`src/rtl/square_wave_meter_if.sv`:
```
// Signal bundle between a square-wave source and the meter.
// master: the meter (takes squareIn, drives the measurement outputs).
// slave : the source/consumer side (drives squareIn, observes the results).
interface square_wave_meter_if;
  logic       squareIn;
  logic [3:0] mOut;
  logic [3:0] nOut;
  logic       measValid;
  logic       ovf;
  logic       stuck;

  modport master (
    input  squareIn,
    output mOut,
    output nOut,
    output measValid,
    output ovf,
    output stuck
  );

  modport slave (
    output squareIn,
    input  mOut,
    input  nOut,
    input  measValid,
    input  ovf,
    input  stuck
  );
endinterface

```
`src/rtl/square_wave_meter.sv`:
```
// Purpose : measure high/low time of squareIn in TICK_CYCLES units, publish {m,n} per period.
// Latency : measValid one cycle after the reporting rise is sampled (+2 with SQW_METER_SYNC_EN).
// Backpress: none; results are a strobe, a consumer that misses measValid still sees held mOut/nOut.
//
// Ports: clk, reset (sync, active-low); mif.master carries squareIn in and
//        mOut/nOut (4-bit units), measValid (1-cycle pulse), ovf (saturated pair), stuck (no edges).
// Build option: define SQW_METER_SYNC_EN to insert a two-flop synchronizer ahead of the sampler.
module square_wave_meter #(
  parameter int TICK_CYCLES   = 10,
  parameter int TIMEOUT_UNITS = 32
) (
  input  logic                clk,
  input  logic                reset,
  square_wave_meter_if.master mif
);

  localparam int UW = $clog2(TIMEOUT_UNITS + 1);
  localparam int PW = $clog2(TICK_CYCLES + 1);

`ifdef SQW_METER_SYNC_EN
  localparam int VD = 4;
`else
  localparam int VD = 2;
`endif

  localparam logic [1:0] WAIT_RISE = 2'd0;
  localparam logic [1:0] MEAS_HIGH = 2'd1;
  localparam logic [1:0] MEAS_LOW  = 2'd2;

  logic          s_in;
  logic          s;
  logic          s_d;
  logic [VD-1:0] smp_vld;
  logic          edges_ok;
  logic          edge_det;
  logic          rise;
  logic          fall;

  logic [1:0]    state;
  logic [PW-1:0] pre;
  logic [UW-1:0] units;
  logic          timeout;

  logic          half_up;
  logic [UW:0]   rnd;
  logic          ph_ovf;
  logic [3:0]    ph_val;

  logic [3:0]    m_hold;
  logic          m_hold_ovf;

`ifdef SQW_METER_SYNC_EN
  logic sync_q1;
  logic sync_q2;

  always_ff @(posedge clk) begin
    if (!reset) begin
      sync_q1 <= 1'b0;
      sync_q2 <= 1'b0;
    end else begin
      sync_q1 <= mif.squareIn;
      sync_q2 <= sync_q1;
    end
  end

  assign s_in = sync_q2;
`else
  assign s_in = mif.squareIn;
`endif

  // smp_vld shadows the input pipeline: a stage becomes valid only once it
  // holds a real sample. Without it, the zeros loaded by reset would look
  // like a rise when squareIn is already high, and a partial high phase
  // would be reported as a full one.
  always_ff @(posedge clk) begin
    if (!reset) begin
      s       <= 1'b0;
      s_d     <= 1'b0;
      smp_vld <= '0;
    end else begin
      s       <= s_in;
      s_d     <= s;
      smp_vld <= {smp_vld[VD-2:0], 1'b1};
    end
  end

  assign edges_ok = smp_vld[VD-1];
  assign edge_det = edges_ok & (s ^ s_d);
  assign rise     = edge_det & s;
  assign fall     = edge_det & ~s;

  // units*TICK_CYCLES + pre equals the cycles elapsed since the last edge,
  // counting the edge cycle itself, so on the next edge it is exactly L.
  assign timeout = (units == UW'(TIMEOUT_UNITS)) & ~edge_det;

  // Round half up: add one unit when the remainder is at least half a unit.
  assign half_up = ({pre, 1'b0} >= (PW + 1)'(TICK_CYCLES));
  assign rnd     = {1'b0, units} + {{UW{1'b0}}, half_up};
  assign ph_ovf  = (rnd > (UW + 1)'(15));
  assign ph_val  = ph_ovf ? 4'd15 : rnd[3:0];

  always_ff @(posedge clk) begin
    if (!reset) begin
      state         <= WAIT_RISE;
      pre           <= '0;
      units         <= '0;
      m_hold        <= '0;
      m_hold_ovf    <= 1'b0;
      mif.mOut      <= '0;
      mif.nOut      <= '0;
      mif.measValid <= 1'b0;
      mif.ovf       <= 1'b0;
      mif.stuck     <= 1'b0;
    end else begin
      mif.measValid <= 1'b0;
      if (edge_det) begin
        pre       <= PW'(1);
        units     <= '0;
        mif.stuck <= 1'b0;
        case (state)
          WAIT_RISE: begin
            if (rise) state <= MEAS_HIGH;
          end
          MEAS_HIGH: begin
            if (fall) begin
              m_hold     <= ph_val;
              m_hold_ovf <= ph_ovf;
              state      <= MEAS_LOW;
            end
          end
          MEAS_LOW: begin
            // The reporting rise is also the start of the next high phase.
            if (rise) begin
              mif.mOut      <= m_hold;
              mif.nOut      <= ph_val;
              mif.ovf       <= m_hold_ovf | ph_ovf;
              mif.measValid <= 1'b1;
              state         <= MEAS_HIGH;
            end
          end
          default: state <= WAIT_RISE;
        endcase
      end else if (timeout) begin
        // Counters park at the limit; outputs keep the last published pair.
        mif.stuck <= 1'b1;
        state     <= WAIT_RISE;
      end else if (pre == PW'(TICK_CYCLES - 1)) begin
        pre   <= '0;
        units <= units + UW'(1);
      end else begin
        pre <= pre + PW'(1);
      end
    end
  end

endmodule

```
`src/flat_wrapper.sv`:
```
// flat-port wrapper written by rule: the top's interface ports become plain ports
module square_wave_meter_flat 
#(
  parameter int TICK_CYCLES   = 10,
  parameter int TIMEOUT_UNITS = 32
)
  (clk, reset, mif_squareIn, mif_mOut, mif_nOut, mif_measValid, mif_ovf, mif_stuck);
  square_wave_meter_if mif_i ();
  input  logic clk;
  input  logic reset;
  input wire logic [$bits(mif_i.squareIn)-1:0] mif_squareIn;
  output wire logic [$bits(mif_i.mOut)-1:0] mif_mOut;
  output wire logic [$bits(mif_i.nOut)-1:0] mif_nOut;
  output wire logic [$bits(mif_i.measValid)-1:0] mif_measValid;
  output wire logic [$bits(mif_i.ovf)-1:0] mif_ovf;
  output wire logic [$bits(mif_i.stuck)-1:0] mif_stuck;
  assign mif_i.squareIn = mif_squareIn;
  assign mif_mOut = mif_i.mOut;
  assign mif_nOut = mif_i.nOut;
  assign mif_measValid = mif_i.measValid;
  assign mif_ovf = mif_i.ovf;
  assign mif_stuck = mif_i.stuck;
  square_wave_meter #(.TICK_CYCLES(TICK_CYCLES), .TIMEOUT_UNITS(TIMEOUT_UNITS)) u_core (.clk(clk), .reset(reset), .mif(mif_i));
endmodule
```
`config.mk`:
```
export PLATFORM = ihp-sg13g2
export DESIGN_NAME = square_wave_meter_flat
export DESIGN_NICKNAME = d
export VERILOG_FILES = /design/src/rtl/square_wave_meter_if.sv /design/src/rtl/square_wave_meter.sv /design/src/flat_wrapper.sv
export SDC_FILE = /design/constraint.sdc
export NUM_CORES = 1
export LEC_CHECK = 0
export ABC_AREA = 1
export BUFFER_PORTS_ARGS = -buffer_cell sg13g2_buf_2
export CORE_MARGIN = 20
export CORE_UTILIZATION = 63
export CTS_CLUSTER_DIAMETER = 100
export DETAILED_ROUTE_END_ITERATION = 8
export PLACE_DENSITY = 0.95
export SLEW_MARGIN = 20
export SYNTH_ARGS = -nofsm -noshare
export SYNTH_HDL_FRONTEND = slang
export SYNTH_SLANG_ARGS = --single-unit
```
`constraint.sdc`:
```
create_clock -name clk -period 1.6 [get_ports clk]
set_input_delay 0.08 -clock clk [delete_from_list [all_inputs] [get_ports clk]]
set_output_delay 0.08 -clock clk [all_outputs]
set_load 0.01 [all_outputs]
```
`ihp-sg13g2_excerpts/config.mk`:
```
# Some lines of ihp-sg13g2/config.mk
# The design's config.mk overrides what is set with ?=.
export DONT_USE_CELLS += \
sg13g2_lgcp_1 \
sg13g2_sighold \
sg13g2_slgcp_1 \
sg13g2_dfrbp_2
export IO_PLACER_V ?= Metal2
export IO_PLACER_H ?= Metal3
export MIN_ROUTING_LAYER    ?= Metal2
export MAX_ROUTING_LAYER    ?= Metal5
```
`ihp-sg13g2_excerpts/tech.lef`:
```
# Some lines of ihp-sg13g2/lef/sg13g2_tech.lef
LAYER Metal2
  TYPE ROUTING ;
  DIRECTION VERTICAL ;
  PITCH 0.48 ;
  WIDTH 0.20 ;
END Metal2
LAYER Metal3
  TYPE ROUTING ;
  DIRECTION HORIZONTAL ;
  PITCH 0.42 ;
  WIDTH 0.20 ;
END Metal3
LAYER Metal4
  TYPE ROUTING ;
  DIRECTION VERTICAL ;
  PITCH 0.48 ;
  WIDTH 0.20 ;
END Metal4
LAYER Metal5
  TYPE ROUTING ;
  DIRECTION HORIZONTAL ;
  PITCH 0.42 ;
  WIDTH 0.20 ;
END Metal5
# Some lines of ihp-sg13g2/lef/sg13g2_stdcell.lef
SITE CoreSite
  CLASS CORE ;
  SIZE 0.48 BY 3.78 ;
END CoreSite
```
`ihp-sg13g2_excerpts/setRC.tcl`:
```
# Some lines of ihp-sg13g2/setRC.tcl
# kohm/um and pF/um, for estimates until the routed wires are extracted.
set_layer_rc -layer Metal2 -resistance 2.53519E-03 -capacitance 1.69121E-04
set_layer_rc -layer Metal3 -resistance 1.54329E-03 -capacitance 1.82832E-04
set_layer_rc -layer Metal4 -resistance 6.31424E-04 -capacitance 1.66454E-04
set_layer_rc -layer Metal5 -resistance 6.84051E-04 -capacitance 8.57431E-05
set_wire_rc -signal -resistance 2.07259E-03 -capacitance 1.73072E-04
set_wire_rc -clock -resistance 2.48603E-03 -capacitance 1.44812E-04
```
`ihp-sg13g2_excerpts/cells.lib`:
```
/* An excerpt, not the whole library; the values are those that the flow read. Cells: for some kinds
   of gate, the type with the most total area after synthesis of the first run. It also covers part
   of the worst setup path after layout of the first run. Delay tables are given for some arcs of
   that path, cut to the rows and columns near its slews and loads. Where several tables fit an
   arc's edges, the slowest sets its delay; tables that set no delay on this path are left out.
   Other cells, attributes and tables are omitted. */
/* ihp-sg13g2/lib/sg13g2_stdcell_typ_1p20V_25C.lib */
library (sg13g2_stdcell_typ_1p20V_25C) {
  delay_model : table_lookup;
  capacitive_load_unit (1,pf);
  leakage_power_unit : "1pW";
  time_unit : "1ns";
  voltage_unit : "1V";
  input_threshold_pct_fall : 50;
  input_threshold_pct_rise : 50;
  nom_temperature : 25;
  nom_voltage : 1.2;
  output_threshold_pct_fall : 50;
  output_threshold_pct_rise : 50;
  slew_lower_threshold_pct_fall : 20;
  slew_lower_threshold_pct_rise : 20;
  slew_upper_threshold_pct_fall : 80;
  slew_upper_threshold_pct_rise : 80;
  operating_conditions (sg13g2_stdcell_typ_1p20V_25C) {
    process : 1;
    temperature : 25;
    voltage : 1.2;
  }
  lu_table_template (TIMING_DELAY_7x7ds1) {
    variable_1 : input_net_transition;
    variable_2 : total_output_net_capacitance;
  }
  cell (sg13g2_a21oi_1) {
    area : 9.072;
    cell_leakage_power : 114.477;
    pin (Y) {
      direction : "output";
      function : "!((A1*A2)+B1)";
      timing () {
        related_pin : "B1";
        timing_sense : negative_unate;
        timing_type : combinational;
        when : "(A1 * !A2)";
        cell_fall (TIMING_DELAY_7x7ds1) {
          index_1 ("0.0186, 0.0966, 0.174, 0.3294");
          index_2 ("0.001, 0.0234");
          values ( \
            "0.0222611, 0.0743531", \
            "0.0440485, 0.120523", \
            "0.0556424, 0.155019", \
            "0.0705636, 0.206756" \
          );
        }
      }
    }
    pin (A1) {
      direction : "input";
      capacitance : 0.00301392;
    }
    pin (A2) {
      direction : "input";
      capacitance : 0.00304949;
    }
    pin (B1) {
      direction : "input";
      capacitance : 0.00287829;
    }
  }
  cell (sg13g2_buf_1) {
    area : 7.2576;
    pin (X) {
      direction : "output";
      function : "A";
      timing () {
        related_pin : "A";
        timing_sense : positive_unate;
        timing_type : combinational;
        cell_fall (TIMING_DELAY_7x7ds1) {
          index_1 ("0.0966, 0.174, 0.3294");
          index_2 ("0.0234, 0.039");
          values ( \
            "0.142136, 0.177085", \
            "0.163464, 0.198522", \
            "0.194589, 0.229552" \
          );
        }
      }
    }
    pin (A) {
      direction : "input";
      capacitance : 0.00226339;
    }
  }
  cell (sg13g2_dfrbpq_1) {
    area : 48.9888;
    cell_leakage_power : 510.516;
    pin (Q) {
      direction : "output";
      function : "IQ";
      timing () {
        related_pin : "CLK";
        timing_sense : non_unate;
        timing_type : rising_edge;
        cell_rise (TIMING_DELAY_7x7ds1) {
          index_1 ("0.0186, 0.0966");
          index_2 ("0.0234, 0.039");
          values ( \
            "0.221556, 0.264872", \
            "0.259702, 0.303134" \
          );
        }
      }
    }
    pin (CLK) {
      direction : "input";
      capacitance : 0.00276968;
    }
    pin (D) {
      direction : "input";
      capacitance : 0.00141962;
    }
    pin (RESET_B) {
      direction : "input";
      capacitance : 0.00508666;
    }
    ff (IQ,IQN) {
      clear : "RESET_B'";
      clocked_on : "CLK";
      next_state : "D";
    }
  }
  cell (sg13g2_nand2_1) {
    area : 7.2576;
    cell_leakage_power : 81.2456;
    pin (Y) {
      direction : "output";
      function : "!(A*B)";
    }
    pin (A) {
      direction : "input";
      capacitance : 0.00288593;
    }
    pin (B) {
      direction : "input";
      capacitance : 0.00297812;
    }
  }
  cell (sg13g2_nand3_1) {
    area : 9.072;
    pin (Y) {
      direction : "output";
      function : "!(A*B*C)";
      timing () {
        related_pin : "B";
        timing_sense : negative_unate;
        timing_type : combinational;
        cell_fall (TIMING_DELAY_7x7ds1) {
          index_1 ("0.0966, 0.174");
          index_2 ("0.001, 0.0234");
          values ( \
            "0.0793009, 0.223065", \
            "0.0964369, 0.254611" \
          );
        }
      }
    }
    pin (A) {
      direction : "input";
      capacitance : 0.00287977;
    }
    pin (B) {
      direction : "input";
      capacitance : 0.00300949;
    }
    pin (C) {
      direction : "input";
      capacitance : 0.00297917;
    }
  }
  cell (sg13g2_o21ai_1) {
    area : 9.072;
    pin (Y) {
      direction : "output";
      function : "!((A1+A2)*B1)";
      timing () {
        related_pin : "A2";
        timing_sense : negative_unate;
        timing_type : combinational;
        cell_rise (TIMING_DELAY_7x7ds1) {
          index_1 ("0.0186, 0.0966, 0.174");
          index_2 ("0.001, 0.0234");
          values ( \
            "0.0584838, 0.216364", \
            "0.0878974, 0.251992", \
            "0.108542, 0.286795" \
          );
        }
      }
    }
    pin (A1) {
      direction : "input";
      capacitance : 0.00337155;
    }
    pin (A2) {
      direction : "input";
      capacitance : 0.0033406;
    }
    pin (B1) {
      direction : "input";
      capacitance : 0.00320963;
    }
  }
}
```
# Use of the excerpt's cells after synthesis of the first run
[synth_cells_by_type]
columns = ["cell", "n", "total_area_um2"]
rows = [
  ["dfrbpq_1", 32, 1567.6],
  ["a21oi_1", 25, 226.8],
  ["nand2_1", 31, 225.0],
  ["o21ai_1", 18, 163.3],
  ["nand3_1", 6, 54.4],
  ["buf_1", 2, 14.5],
  ["types not in the excerpt (17)", 78, 678.6],
  ["all cells", 192, 2930.3],
]

# Cell delays on the worst setup path of the routed design of the first run
# With extracted wires. A load is pins plus wire; the timer also models wire resistance, so a delay can differ from the table's value at that load.
[layout_launch]
kind = "reg2reg"
launch_clock_arrival_ns = 0.2299
[layout_path_arcs]
columns = ["cell", "arc", "edge_in_out", "input_wire_delay_ns", "input_slew_ns", "fanout", "load_pF", "cell_delay_ns"]
rows = [
  ["dfrbpq_1", "CLK to Q", "rise to rise", 0.0000, 0.0490, 5, 0.0252, 0.2415],
  ["nand3_1", "B to Y", "rise to fall", 0.0000, 0.1083, 1, 0.0034, 0.0977],
  ["nand3b_1", "A_N to Y", "fall to fall", 0.0000, 0.0618, 6, 0.0264, 0.2493],
  ["buf_1", "A to X", "fall to fall", 0.0002, 0.2360, 8, 0.0338, 0.1990],
  ["o21ai_1", "A2 to Y", "fall to rise", 0.0001, 0.1119, 1, 0.0051, 0.1228],
  ["a21oi_1", "B1 to Y", "rise to fall", 0.0001, 0.0969, 1, 0.0023, 0.0486],
]
[layout_capture]
arrival_ns = 1.1894
required_ns = 1.7137
setup_slack_ns = 0.5244

==> summary.md, run 1 <==
| Metric | Value |
|---|---|
| Status | finished, final reports clean |
| Most common cell in the netlist | dfrbpq_1 |
| Metal4 routed WL | 247 um |
| Detailed Place HPWL | about 3.3 mm |
| Gr ovfl total | 0 |
| Minimum clock period | 1.076 ns |
| Clock root cell | buf_2 |
| Initial antenna violation count | 0 |
| Antenna-violating nets left | 0 |
| CP delay by family, top | simple AND/OR/NAND/NOR gates |
| Final TNS setup | 0 ns |
| H-tree depth | 3 |
| Library cells used by synthesis | 23 |
| Syn Inst Count | 192 |
| CP Capture Type | flop |
| Share of layout cells above drive strength 1 | 0.1829 |
| Nets@finish | 251 |
| Average size of a mapped cell | 15.26 um2 |
| Vias | 1368 |
| Crit-path cells | nand3_1, nand3b_1, buf_1, o21ai_1, a21oi_1 |
| Vias/cell | 5.561 |
| Worst EP required | 1.71 ns |
| Global-route wire length before repair | 7.200 mm |
| Die span in x | between 100 and 150 um |
| TritonCTS Buffers | 9 |
| Clock slew at reported path FFs | 0.05 ns |
| GRT Util Overall | 0.05539 |
| Synth area leader | dfrbpq_1 |
| DRC errors left | 0 |
| Yosys top cell area share | 0.5350 |
| Crit start category | flop |
| Slew margin rel. | 0.8937 |
| Clk Latency, worst-skew pair | ~0.23 ns |
| Seq/Total Area, Yosys | 0.5350 |
| Number of buffers and inverters on the critical path | 1 |
| Worst-path cell with the longest stage delay | nand3b_1 |
| Fmax | 0.9297 GHz |
| Mapped Area | 2930 um2 |
| Largest stage delay, worst path | 0.25 ns |
| PwrDens | 424.7 nW/um2 |
| Final Hold Vio Count | 0 |
| Post-route clock period utilization | 0.6723 |
| Area contributors post-synth | dfrbpq_1, a21oi_1, nand2_1 |
| Max-fanout violation count | 0 |
| Worst EP arrival | about 1.2 ns |
| Clock sink total | 32 |
| Die Y-Extent | 108.2 um |
| Lkg Pwr | approximately 0.077 uW |
| Maxcap violations | 0 |
| Drt total wl | 4.384 mm |
| Hold/Removal Path Class | primary input to flop |
| Tightest Pin Transition | approximately 0.27 ns |
| Design Power | 1429 uW |
| Diode count | 0 |
| Wire length per cell | roughly 18 um |
| Global placement routability congestion | 0.4927 |
| TAP cells | 0 |
| Die Area | roughly 12000 um2 |
| Clock tree buffer depth | 2 |
| CTS Hold Bufs | 1 |
| Row cnt | 17 |
| Top FF cell, synth | dfrbpq_1 |
| Setup CP Type | flop to flop |
| Clk_skew | 0.006933 ns |
| Metal2 WL | 2.405 mm |
| Layout Area Growth over Synthesis | 14.80% |
| Pins Over Slew Limit | 0 |
| PostCTS Resize Cnt | 0 |
| Count of state elements after synthesis | 32 |
| Synth cell count leaders | dfrbpq_1, nand2_1, a21oi_1 |
| Vias in the first global route | 1282 |
| Worst-path fanout max | 8 |
| Setup Fix Bufs, Post-CTS | 0 |
| Wire length on Metal3 | ~1.7 mm |
| Yosys warnings | 1 |
| Final setup fails | 0 |
| Initial core utilization | 0.6738 |
| Pre-Repair DR Iteration Count | 4 |
| IO Port Bufs | 13 |
| Iteration-0 DRC Markers | 85 |
| Core area | around 4300 um2 |
| Unrepaired setup endpoints after global routing | false |
| CTS tree | built |
| Largest net degree at the start of global routing | 9 |
| VDD IR max | 6.320 mV |
| Boundary pin count | 14 |
layout make-up:
class                   instances  area (um2)
clock buffers                   9       81.65
multi-input cells             126        1143
inverters                      30       183.3
fillers                       190       985.2
tie cells                      32       232.2
repair buffers                 17       156.0
flip-flops and latches         32        1568
state kept, by name, summed over array words and instances, names as in the netlist, 2 cells and up:
name	flops
u_core.mif.mOut	4
u_core.mif.nOut	4
u_core.state	2
u_core.units	6
u_core.pre	4
u_core.smp_vld	2
u_core.m_hold	4
per-layer routing:
layer   up-vias  track usage  part of all wire
Metal1      723            -                 -
Metal5        -            0                 0
Metal4        0            0             0.056
Metal2      602       0.1570              0.55
Metal3       43      0.07558              0.39
worst register-to-register path: stages (launching register included):
cell,delay [ns]
dfrbpq_1,0.24
nand3_1,0.10
nand3b_1,0.25
buf_1,0.20
o21ai_1,0.12
a21oi_1,0.05
power breakdown:
part | internal [uW] | total (uW) | switching [uW]
registers | 1090 | 1100 | 7.88
clock network | 110 | 277 | 167
logic | 14.9 | 51.6 | 36.6
total | 1220 | 1430 | 212
cell usage in the layout, fill, tap and decap left out:
| master | n |
|---|---|
| nand2_1 | 31 |
| nor3_2 | 2 |
| inv_4 | 1 |
| nor3_1 | 4 |
| buf_2 | 22 |
| nand2_2 | 3 |
| inv_2 | 8 |
| tiehi | 32 |
| nand3b_1 | 1 |
| nand2b_2 | 1 |
| xor2_1 | 2 |
| a21oi_2 | 1 |
| nor2b_1 | 2 |
| nor2_1 | 15 |
| dlygate4sd3_1 | 1 |
| o21ai_1 | 18 |
| inv_1 | 21 |
| nor2_2 | 7 |
| nand3_1 | 6 |
| a21oi_1 | 25 |
| dfrbpq_1 | 32 |
| xnor2_1 | 3 |
| nand4_1 | 5 |
| buf_1 | 3 |
stage by stage:
step	instance area (um2)	hold slack, ns	std cells	setup WS [ns]	utilization
2_1_floorplan	3155	0.1122	223	0.7471	-
3_3_place_gp	3266	0.2375	236	0.5932	0.7509
3_5_place_dp	3266	0.2401	236	0.5339	0.7509
4_1_cts	3364	0.04029	246	0.5264	0.7735
5_1_grt	3364	0.04136	246	0.3922	0.7735
6_report	3364	0.05686	246	0.5244	0.7735
kinds of logic after synthesis:
kind of cell / Yosys count / synth area share
buf+inv: 33 / 0.07245
other cells: 1 / 0.002477
flops: 32 / 0.5350
xor+xnor: 5 / 0.02477
simple gates: 77 / 0.2272
compound gates: 44 / 0.1381
path summary, 6_finish.rpt:
kind                                                 from                               to  slack (ns)  cells past startpoint
worst min-delay path                                reset  u_core.mif.mOut[2]$_SDFFE_PN0P_        0.06                      3
worst max-delay path                  u_core.s$_SDFF_PN0_  u_core.mif.mOut[2]$_SDFFE_PN0P_        0.52                      5
worst max register to register        u_core.s$_SDFF_PN0_  u_core.mif.mOut[2]$_SDFFE_PN0P_        0.52                      5
worst min register to register  u_core.smp_vld[0]$_DFF_P_     u_core.smp_vld[1]$_SDFF_PN0_        0.26                      2
Note: power is estimated with default switching activity, not from simulation.
==> inputs of run 2 (changes only) <==
--- a/config.mk
+++ b/config.mk
@@ -8,10 +8,10 @@
 export ABC_AREA = 1
 export BUFFER_PORTS_ARGS = -buffer_cell sg13g2_buf_2
 export CORE_MARGIN = 20
-export CORE_UTILIZATION = 63
+export CORE_UTILIZATION = 58
 export CTS_CLUSTER_DIAMETER = 100
 export DETAILED_ROUTE_END_ITERATION = 8
-export PLACE_DENSITY = 0.95
+export PLACE_DENSITY = 0.91
 export SLEW_MARGIN = 20
 export SYNTH_ARGS = -nofsm -noshare
 export SYNTH_HDL_FRONTEND = slang
==> constraint.sdc (replaced) <==
create_clock -name clk -period 1 [get_ports clk]
set_input_delay 0.05 -clock clk [delete_from_list [all_inputs] [get_ports clk]]
set_output_delay 0.05 -clock clk [all_outputs]
set_load 0.01 [all_outputs]
==> run 2 against run 1 <==
Effect of this change:
- maximum frequency rose by 9.5%
- sequential power grew 61%
- first-iteration DRC count decreased by 9.4%
- largest cell class unchanged
==> summary.md, run 2 (synthesis results as in run 1) <==
| Metric | Value |
|---|---|
| Status | finished, final reports clean (unchanged) |
| Initial antenna violation count | 0 (unchanged) |
| Largest stage delay, worst path | 0.21 ns (was 0.25 ns) |
| Hold/Removal Path Class | primary input to flop (unchanged) |
| Register bank with the most flops | u_core.units (unchanged) |
| Clk Latency, worst-skew pair | 0.22 ns (was 0.23 ns) |
| PwrDens | 670.6 nW/um2 (was 424.7 nW/um2) |
| Clock slew at reported path FFs | 0.04 ns (was 0.05 ns) |
| Boundary pin count | 14 (unchanged) |
| Vias in the first global route | 1355 (was 1282) |
| Final Hold Vio Count | 0 (unchanged) |
| IO Port Bufs | 13 (unchanged) |
| Unrepaired setup endpoints after global routing | true (was false) |
| Die Area | 12340 um2 (was 11710 um2) |
| Initial core utilization | 0.6104 (was 0.6738) |
| Maxcap violations | 0 (unchanged) |
| GRT Util Overall | 0.05755 (was 0.05539) |
| Detailed Place HPWL | 3.434 mm (was 3.342 mm) |
| Worst-path cell with the longest stage delay | dfrbpq_2 (was nand3b_1) |
| DRC errors left | 0 (unchanged) |
| Gr ovfl total | 0 (unchanged) |
| Die Y-Extent | 111.1 um (was 108.2 um) |
| VDD IR max | 4.871 mV (was 6.320 mV) |
| CP Capture Type | flop (unchanged) |
| Wire length per cell | 18.14 um (was 17.82 um) |
| Global-route wire length before repair | 7.826 mm (was 7.200 mm) |
| CTS tree | built (unchanged) |
| Layout Area Growth over Synthesis | 25.94% (was 14.80%) |
| Clock tree buffer depth | 2 (unchanged) |
| Global placement routability congestion | 0.4687 (was 0.4927) |
| Minimum clock period | 0.9822 ns (was 1.076 ns) |
| Worst-path fanout max | 7 (was 8) |
| Pins Over Slew Limit | 0 (unchanged) |
| Tightest Pin Transition | 0.1948 ns (was 0.2664 ns) |
| Post-route clock period utilization | 0.9822 (was 0.6723) |
| Clock sink total | 32 (unchanged) |
| Worst hold slack | 0.02863 ns (was 0.05686 ns) |
| Antenna-violating nets left | 0 (unchanged) |
| Nets@finish | 275 (was 251) |
| Share of layout cells above drive strength 1 | 0.2593 (was 0.1829) |
| TAP cells | 0 (unchanged) |
| Clock root cell | buf_4 (was buf_2) |
| H-tree depth | 3 (unchanged) |
| Slew margin rel. | 0.9223 (was 0.8937) |
| Fmax | 1.018 GHz (was 0.9297 GHz) |
| Die span in x | 111.1 um (was 108.2 um) |
| Commonest non-fill, non-tap cell in the layout | tiehi |
| Drt total wl | 4.897 mm (was 4.384 mm) |
| Placed inst area | 3339 um2 (was 3266 um2) |
| Design Power | 2475 uW (was 1429 uW) |
| Number of buffers and inverters on the critical path | 2 (was 1) |
| Iteration-0 DRC Markers | 77 (was 85) |
| CP most frequent cell | nor2_2 |
| Pre-Repair DR Iteration Count | 4 (unchanged) |
| Most frequent cells in the layout | tiehi, dfrbpq_1, nand2_1, a21oi_1, buf_1 (was dfrbpq_1, tiehi, nand2_1, a21oi_1, buf_2) |
| Max reg flops | 6 (unchanged) |
| Row cnt | 18 (was 17) |
| Diode count | 0 (unchanged) |
| Crit-path cells | buf_8, a21oi_2, nand2_2, inv_4, nor2_2, nor2_2, o21ai_1, nor2b_2 (was nand3_1, nand3b_1, buf_1, o21ai_1, a21oi_1) |
| CP delay by family, top | simple AND/OR/NAND/NOR gates (unchanged) |
| Largest net degree at the start of global routing | 9 (unchanged) |
| Worst EP required | 1.10 ns (was 1.71 ns) |
| TritonCTS Buffers | 9 (unchanged) |
| Setup CP Type | flop to flop (unchanged) |
| Vias | 1470 (was 1368) |
| Vias/cell | 5.444 (was 5.561) |
| Post-route cell area | 3690 um2 (was 3364 um2) |
| Crit start category | flop (unchanged) |
| Clk_skew | 0.003766 ns (was 0.006933 ns) |
| Worst EP arrival | 1.09 ns (was 1.19 ns) |
| Max-fanout violation count | 0 (unchanged) |
| Final TNS setup | 0 ns (unchanged) |
| Lkg Pwr | 0.08897 uW (was 0.07657 uW) |
| Final setup fails | 0 (unchanged) |
| Core area | 4801 um2 (was 4349 um2) |
## run 2: report_power, final
group          switching (uW)  internal [uW]  total [uW]
Combinational            66.0           33.4        99.4
Sequential               12.1           1760        1770
Clock                     280            328         608
## run 2: routing by layer
| layer | vias up | wire length [um] | global-route usage | share of wire |
|---|---|---|---|---|
| Metal2 | 661 | 2814 | 0.1584 | 0.57 |
| Metal4 | 0 | 165 | 0 | 0.034 |
| Metal1 | 775 | - | - | - |
| Metal5 | - | 0 | 0 | 0 |
| Metal3 | 34 | 1917 | 0.08207 | 0.39 |
## run 2: cell type report
type | instances | area [um2]
inverters | 30 | 188.7
multi-input cells | 126 | 1196
clock buffers | 9 | 130.6
fillers | 214 | 1110
tie cells | 32 | 232.2
repair buffers | 41 | 366.5
flip-flops and latches | 32 | 1577
## run 2: final timing paths
| path | endpoint | start | slack [ns] | cells after the start |
|---|---|---|---|---|
| setup reg to reg | u_core.units[1]$_SDFFE_PP0P_ | u_core.s$_SDFF_PN0_ | 0.02 | 8 |
| setup / recovery | u_core.units[1]$_SDFFE_PP0P_ | u_core.s$_SDFF_PN0_ | 0.02 | 8 |
| hold / removal | u_core.mif.mOut[0]$_SDFFE_PN0P_ | reset | 0.03 | 3 |
| hold reg to reg | u_core.smp_vld[1]$_SDFF_PN0_ | u_core.smp_vld[0]$_DFF_P_ | 0.25 | 2 |
## run 2: per-stage QoR
step / setup slack, ns / util / std cells
CTS: 0.01268 / 0.7381 / 262
finish: 0.01782 / 0.7687 / 270
global route: -0.06011 / 0.7687 / 270
floorplan: 0.1471 / - / 223
global placement: 0.01288 / 0.6954 / 246
detailed placement: -0.04195 / 0.6954 / 246
## run 2: timing repair
item / CTS / global route
endpoints found under the setup margin: 12 / 22
hold endpoints to repair: 1 / 0
resized for setup: 2 / 23
pin swaps: 6 / 8
setup buffers: 6 / 8
hold buffers: 1 / 0
## run 2: worst reg2reg max path, delay by kind of cell (launching register included)
| family | cells | stage delay (ns) |
|---|---|---|
| AO/OA/AOI/OAI | 2 | 0.16 |
| buffers and inverters | 2 | 0.12 |
| flip-flops | 1 | 0.21 |
| AND/OR/NAND/NOR | 4 | 0.39 |
==> inputs of run 3 (changes only) <==
--- a/config.mk
+++ b/config.mk
@@ -6,7 +6,7 @@
 export NUM_CORES = 1
 export LEC_CHECK = 0
 export ABC_AREA = 1
-export BUFFER_PORTS_ARGS = -buffer_cell sg13g2_buf_2
+export BUFFER_PORTS_ARGS = -buffer_cell sg13g2_buf_1
 export CORE_MARGIN = 20
 export CORE_UTILIZATION = 58
 export CTS_CLUSTER_DIAMETER = 100
==> run 3 against run 2 <==
Effect of this change:
- worst hold slack better by 0.060 ns
- global-route usage hardly changed
- combinational power is 2.3% lower
- clock power hardly changed
- clock skew hardly changed
- critical path type unchanged
- first-iteration DRC count is 26% higher
- critical path depth is 2 lower
- final cell count is 0.37% higher
- setup slack worse by 0.0086 ns
- largest cell class unchanged
- via count is 1.8% lower
- sequential share of layout area is 0.37 points higher
==> summary.md, run 3 (synthesis results as in run 1) <==
| Metric | Value |
|---|---|
| Status | finished, final reports clean (unchanged) |
| Die span in x | 111.1 um (unchanged) |
| Unrepaired setup endpoints after global routing | true (unchanged) |
| IO Port Bufs | 13 (unchanged) |
| Share of layout cells above drive strength 1 | 0.2362 (was 0.2593) |
| Worst EP arrival | 1.09 ns (about the same) |
| Layout Area Growth over Synthesis | 25.45% (was 25.94%) |
| Maxcap violations | 0 (unchanged) |
| Worst-path cell with the longest stage delay | dfrbpq_2 (unchanged) |
| CTS tree | built (unchanged) |
| Pre-Repair DR Iteration Count | 4 (unchanged) |
| Hold depth | 3 (unchanged) |
| HP Start | reset (unchanged) |
| CP most frequent cell | nor2_2 (unchanged) |
| CP delay by family, top | simple AND/OR/NAND/NOR gates (unchanged) |
| Diode count | 0 (unchanged) |
| Top routing layer used | Metal4 (unchanged) |
| R2R Path Start | u_core.units[2]$_SDFFE_PP0P_ (was u_core.s$_SDFF_PN0_) |
| Setup CP Type | flop to flop (unchanged) |
| Fmax | 1.009 GHz (was 1.018 GHz) |
| VDD IR max | 4.576 mV (was 4.871 mV) |
| Detailed Place HPWL | 3.612 mm (was 3.434 mm) |
| Max reg flops | 6 (unchanged) |
| Metal4 routed WL | 181 um (was 165 um) |
| Nets@finish | 276 (was 275) |
| Core area | 4801 um2 (unchanged) |
| Boundary pin count | 14 (unchanged) |
| CP Capture Type | flop (unchanged) |
| Lkg Pwr | 0.08650 uW (was 0.08897 uW) |
| Tightest Pin Transition | 0.1954 ns (was 0.1948 ns) |
| Clock slew at reported path FFs | 0.04 ns (about the same) |
| Global-route wire length before repair | 7.855 mm (was 7.826 mm) |
| Final Hold Vio Count | 0 (unchanged) |
| Number of buffers and inverters on the critical path | 0 (was 2) |
| Clk Latency, worst-skew pair | 0.22 ns (about the same) |
| Die Y-Extent | 111.1 um (unchanged) |
| Iteration-0 DRC Markers | 97 (was 77) |
| Worst setup slack after placement | -0.03861 ns (was -0.04195 ns) |
| Clock sink total | 32 (unchanged) |
| Wire length per cell | 19.26 um (was 18.14 um) |
| Vias in the first global route | 1413 (was 1355) |
| Most frequent cells in the layout | buf_1, tiehi, nand2_1, dfrbpq_1, a21oi_1 (was tiehi, dfrbpq_1, nand2_1, a21oi_1, buf_1) |
| TritonCTS Buffers | 9 (unchanged) |
| Die Area | 12340 um2 (unchanged) |
| Minimum clock period | 0.9908 ns (was 0.9822 ns) |
| Final setup fails | 0 (unchanged) |
| RR Endpoint | u_core.units[1]$_SDFFE_PP0P_ (unchanged) |
| Final WS setup | 0.009206 ns (was 0.01782 ns) |
| Worst EP required | 1.10 ns (about the same) |
| PwrDens | 673.9 nW/um2 (was 670.6 nW/um2) |
| Vias/cell | 5.328 (was 5.444) |
| Worst-path fanout max | 7 (unchanged) |
| Max-fanout violation count | 0 (unchanged) |
| Final TNS setup | 0 ns (unchanged) |
| Drt total wl | 5.220 mm (was 4.897 mm) |
| Largest net degree at the start of global routing | 9 (unchanged) |
| H-tree depth | 3 (unchanged) |
| Largest stage delay, worst path | 0.21 ns (about the same) |
| Initial core utilization | 0.6104 (unchanged) |
| Pins Over Slew Limit | 0 (unchanged) |
| R2r worst-path depth | 6 (was 8) |
| Hold/Removal Path Class | primary input to flop (unchanged) |
| GRT Util Overall | 0.05713 (was 0.05755) |
| Crit start category | flop (unchanged) |
| R2R Setup Slk | 0.009 ns (was 0.02 ns) |
| Crit-path cells | nor2_2, nand3_1, nor2_2, nor2_2, o21ai_1, nor2b_2 (was buf_8, a21oi_2, nand2_2, inv_4, nor2_2, nor2_2, o21ai_1, nor2b_2) |
| Register bank with the most flops | u_core.units (unchanged) |
| Slew margin rel. | 0.9221 (was 0.9223) |
| Clk_skew | 0.003552 ns (was 0.003766 ns) |
| TAP cells | 0 (unchanged) |
| DRC errors left | 0 (unchanged) |
| Vias | 1444 (was 1470) |
| Clock root cell | buf_4 (unchanged) |
| Initial antenna violation count | 0 (unchanged) |
| Commonest non-fill, non-tap cell in the layout | buf_1 (was tiehi) |
| Wire length on Metal3 | 1.987 mm (was 1.917 mm) |
| Clock tree buffer depth | 2 (unchanged) |
| Hold EP | u_core.mif.mOut[0]$_SDFFE_PN0P_ (unchanged) |
| Post-route clock period utilization | 0.9908 (was 0.9822) |
| Metal2 WL | 3.050 mm (was 2.814 mm) |
| Row cnt | 18 (unchanged) |
| Gr ovfl total | 0 (unchanged) |
| Antenna-violating nets left | 0 (unchanged) |
| Global placement routability congestion | 0.4676 (was 0.4687) |
## run 3: cell count changes in the layout (fill, tap and decap cells not counted), moves of 2 or more
| cell | before | now |
|---|---|---|
| dfrbpq_1 | 27 | 23 |
| dfrbpq_2 | 5 | 9 |
| inv_4 | 2 | 4 |
| buf_4 | 11 | 9 |
| a21oi_2 | 4 | 7 |
| inv_1 | 20 | 18 |
| buf_2 | 16 | 6 |
| buf_1 | 21 | 35 |
| a21oi_1 | 22 | 19 |
## run 3: how the worst max path moves through the flow
stage                                 start  slack (ns)  cells past startpoint                               to
2_1_floorplan  u_core.units[1]$_SDFFE_PP0P_        0.15                      6  u_core.mif.nOut[2]$_SDFFE_PN0P_
3_3_place_gp   u_core.units[1]$_SDFFE_PP0P_       0.008                      6  u_core.mif.nOut[1]$_SDFFE_PN0P_
3_5_place_dp            u_core.s$_SDFF_PN0_       -0.04                      5  u_core.mif.mOut[3]$_SDFFE_PN0P_
4_1_cts        u_core.units[1]$_SDFFE_PP0P_      -0.002                      7     u_core.state[0]$_SDFFE_PN0P_
5_1_grt        u_core.units[2]$_SDFFE_PP0P_       -0.07                      6     u_core.units[1]$_SDFFE_PP0P_
6_report       u_core.units[2]$_SDFFE_PP0P_       0.009                      6     u_core.units[1]$_SDFFE_PP0P_
## run 3: where the power goes
part	switching (uW)	total (uW)	internal (uW)
Sequential	12.2	1770	1760
Combinational	68.1	97.1	29.0
Clock	281	609	328
## run 3: timing repair
item                                    in CTS  in global routing
pin swaps                                    1                 15
hold buffers                                 1                  0
setup buffers                                3                 13
endpoints found under the setup margin       8                 24
gates resized for setup                      0                 34
endpoints found under the hold margin        1                  0
## run 3: layer usage
| metal | track usage | up-vias |
|---|---|---|
| Metal2 | 0.1584 | 639 |
| Metal1 | - | 773 |
| Metal5 | 0 | - |
| Metal3 | 0.08061 | 32 |
| Metal4 | 0 | 0 |
## run 3: layout make-up
type	instances	area (um2)
flip-flops and latches	32	1584
multi-input cells	126	1205
fillers	218	1125
repair buffers	42	324.8
tie cells	32	232.2
inverters	30	199.6
clock buffers	9	130.6
## run 3: per-stage QoR
| stage | instances | cell area, um2 | hold WS [ns] | util | power [uW] |
|---|---|---|---|---|---|
| after floorplan | 223 | 3155 | 0.08223 | - | 1843 |
| final | 271 | 3676 | 0.08834 | 0.7657 | 2477 |
| after CTS | 259 | 3485 | 0.07716 | 0.7260 | 2476 |
| after global routing | 271 | 3676 | 0.08017 | 0.7657 | 2560 |
| after global placement | 246 | 3315 | 0.1999 | 0.6905 | 1860 |
| after detailed placement | 246 | 3315 | 0.2005 | 0.6905 | 1865 |
## run 3: worst reg2reg max path: cells and delay by family (launching register included)
family | cells | stage delay (ns)
DFF | 1 | 0.21
and+or+nand+nor | 5 | 0.60
AOI/OAI and AO/OA | 1 | 0.07
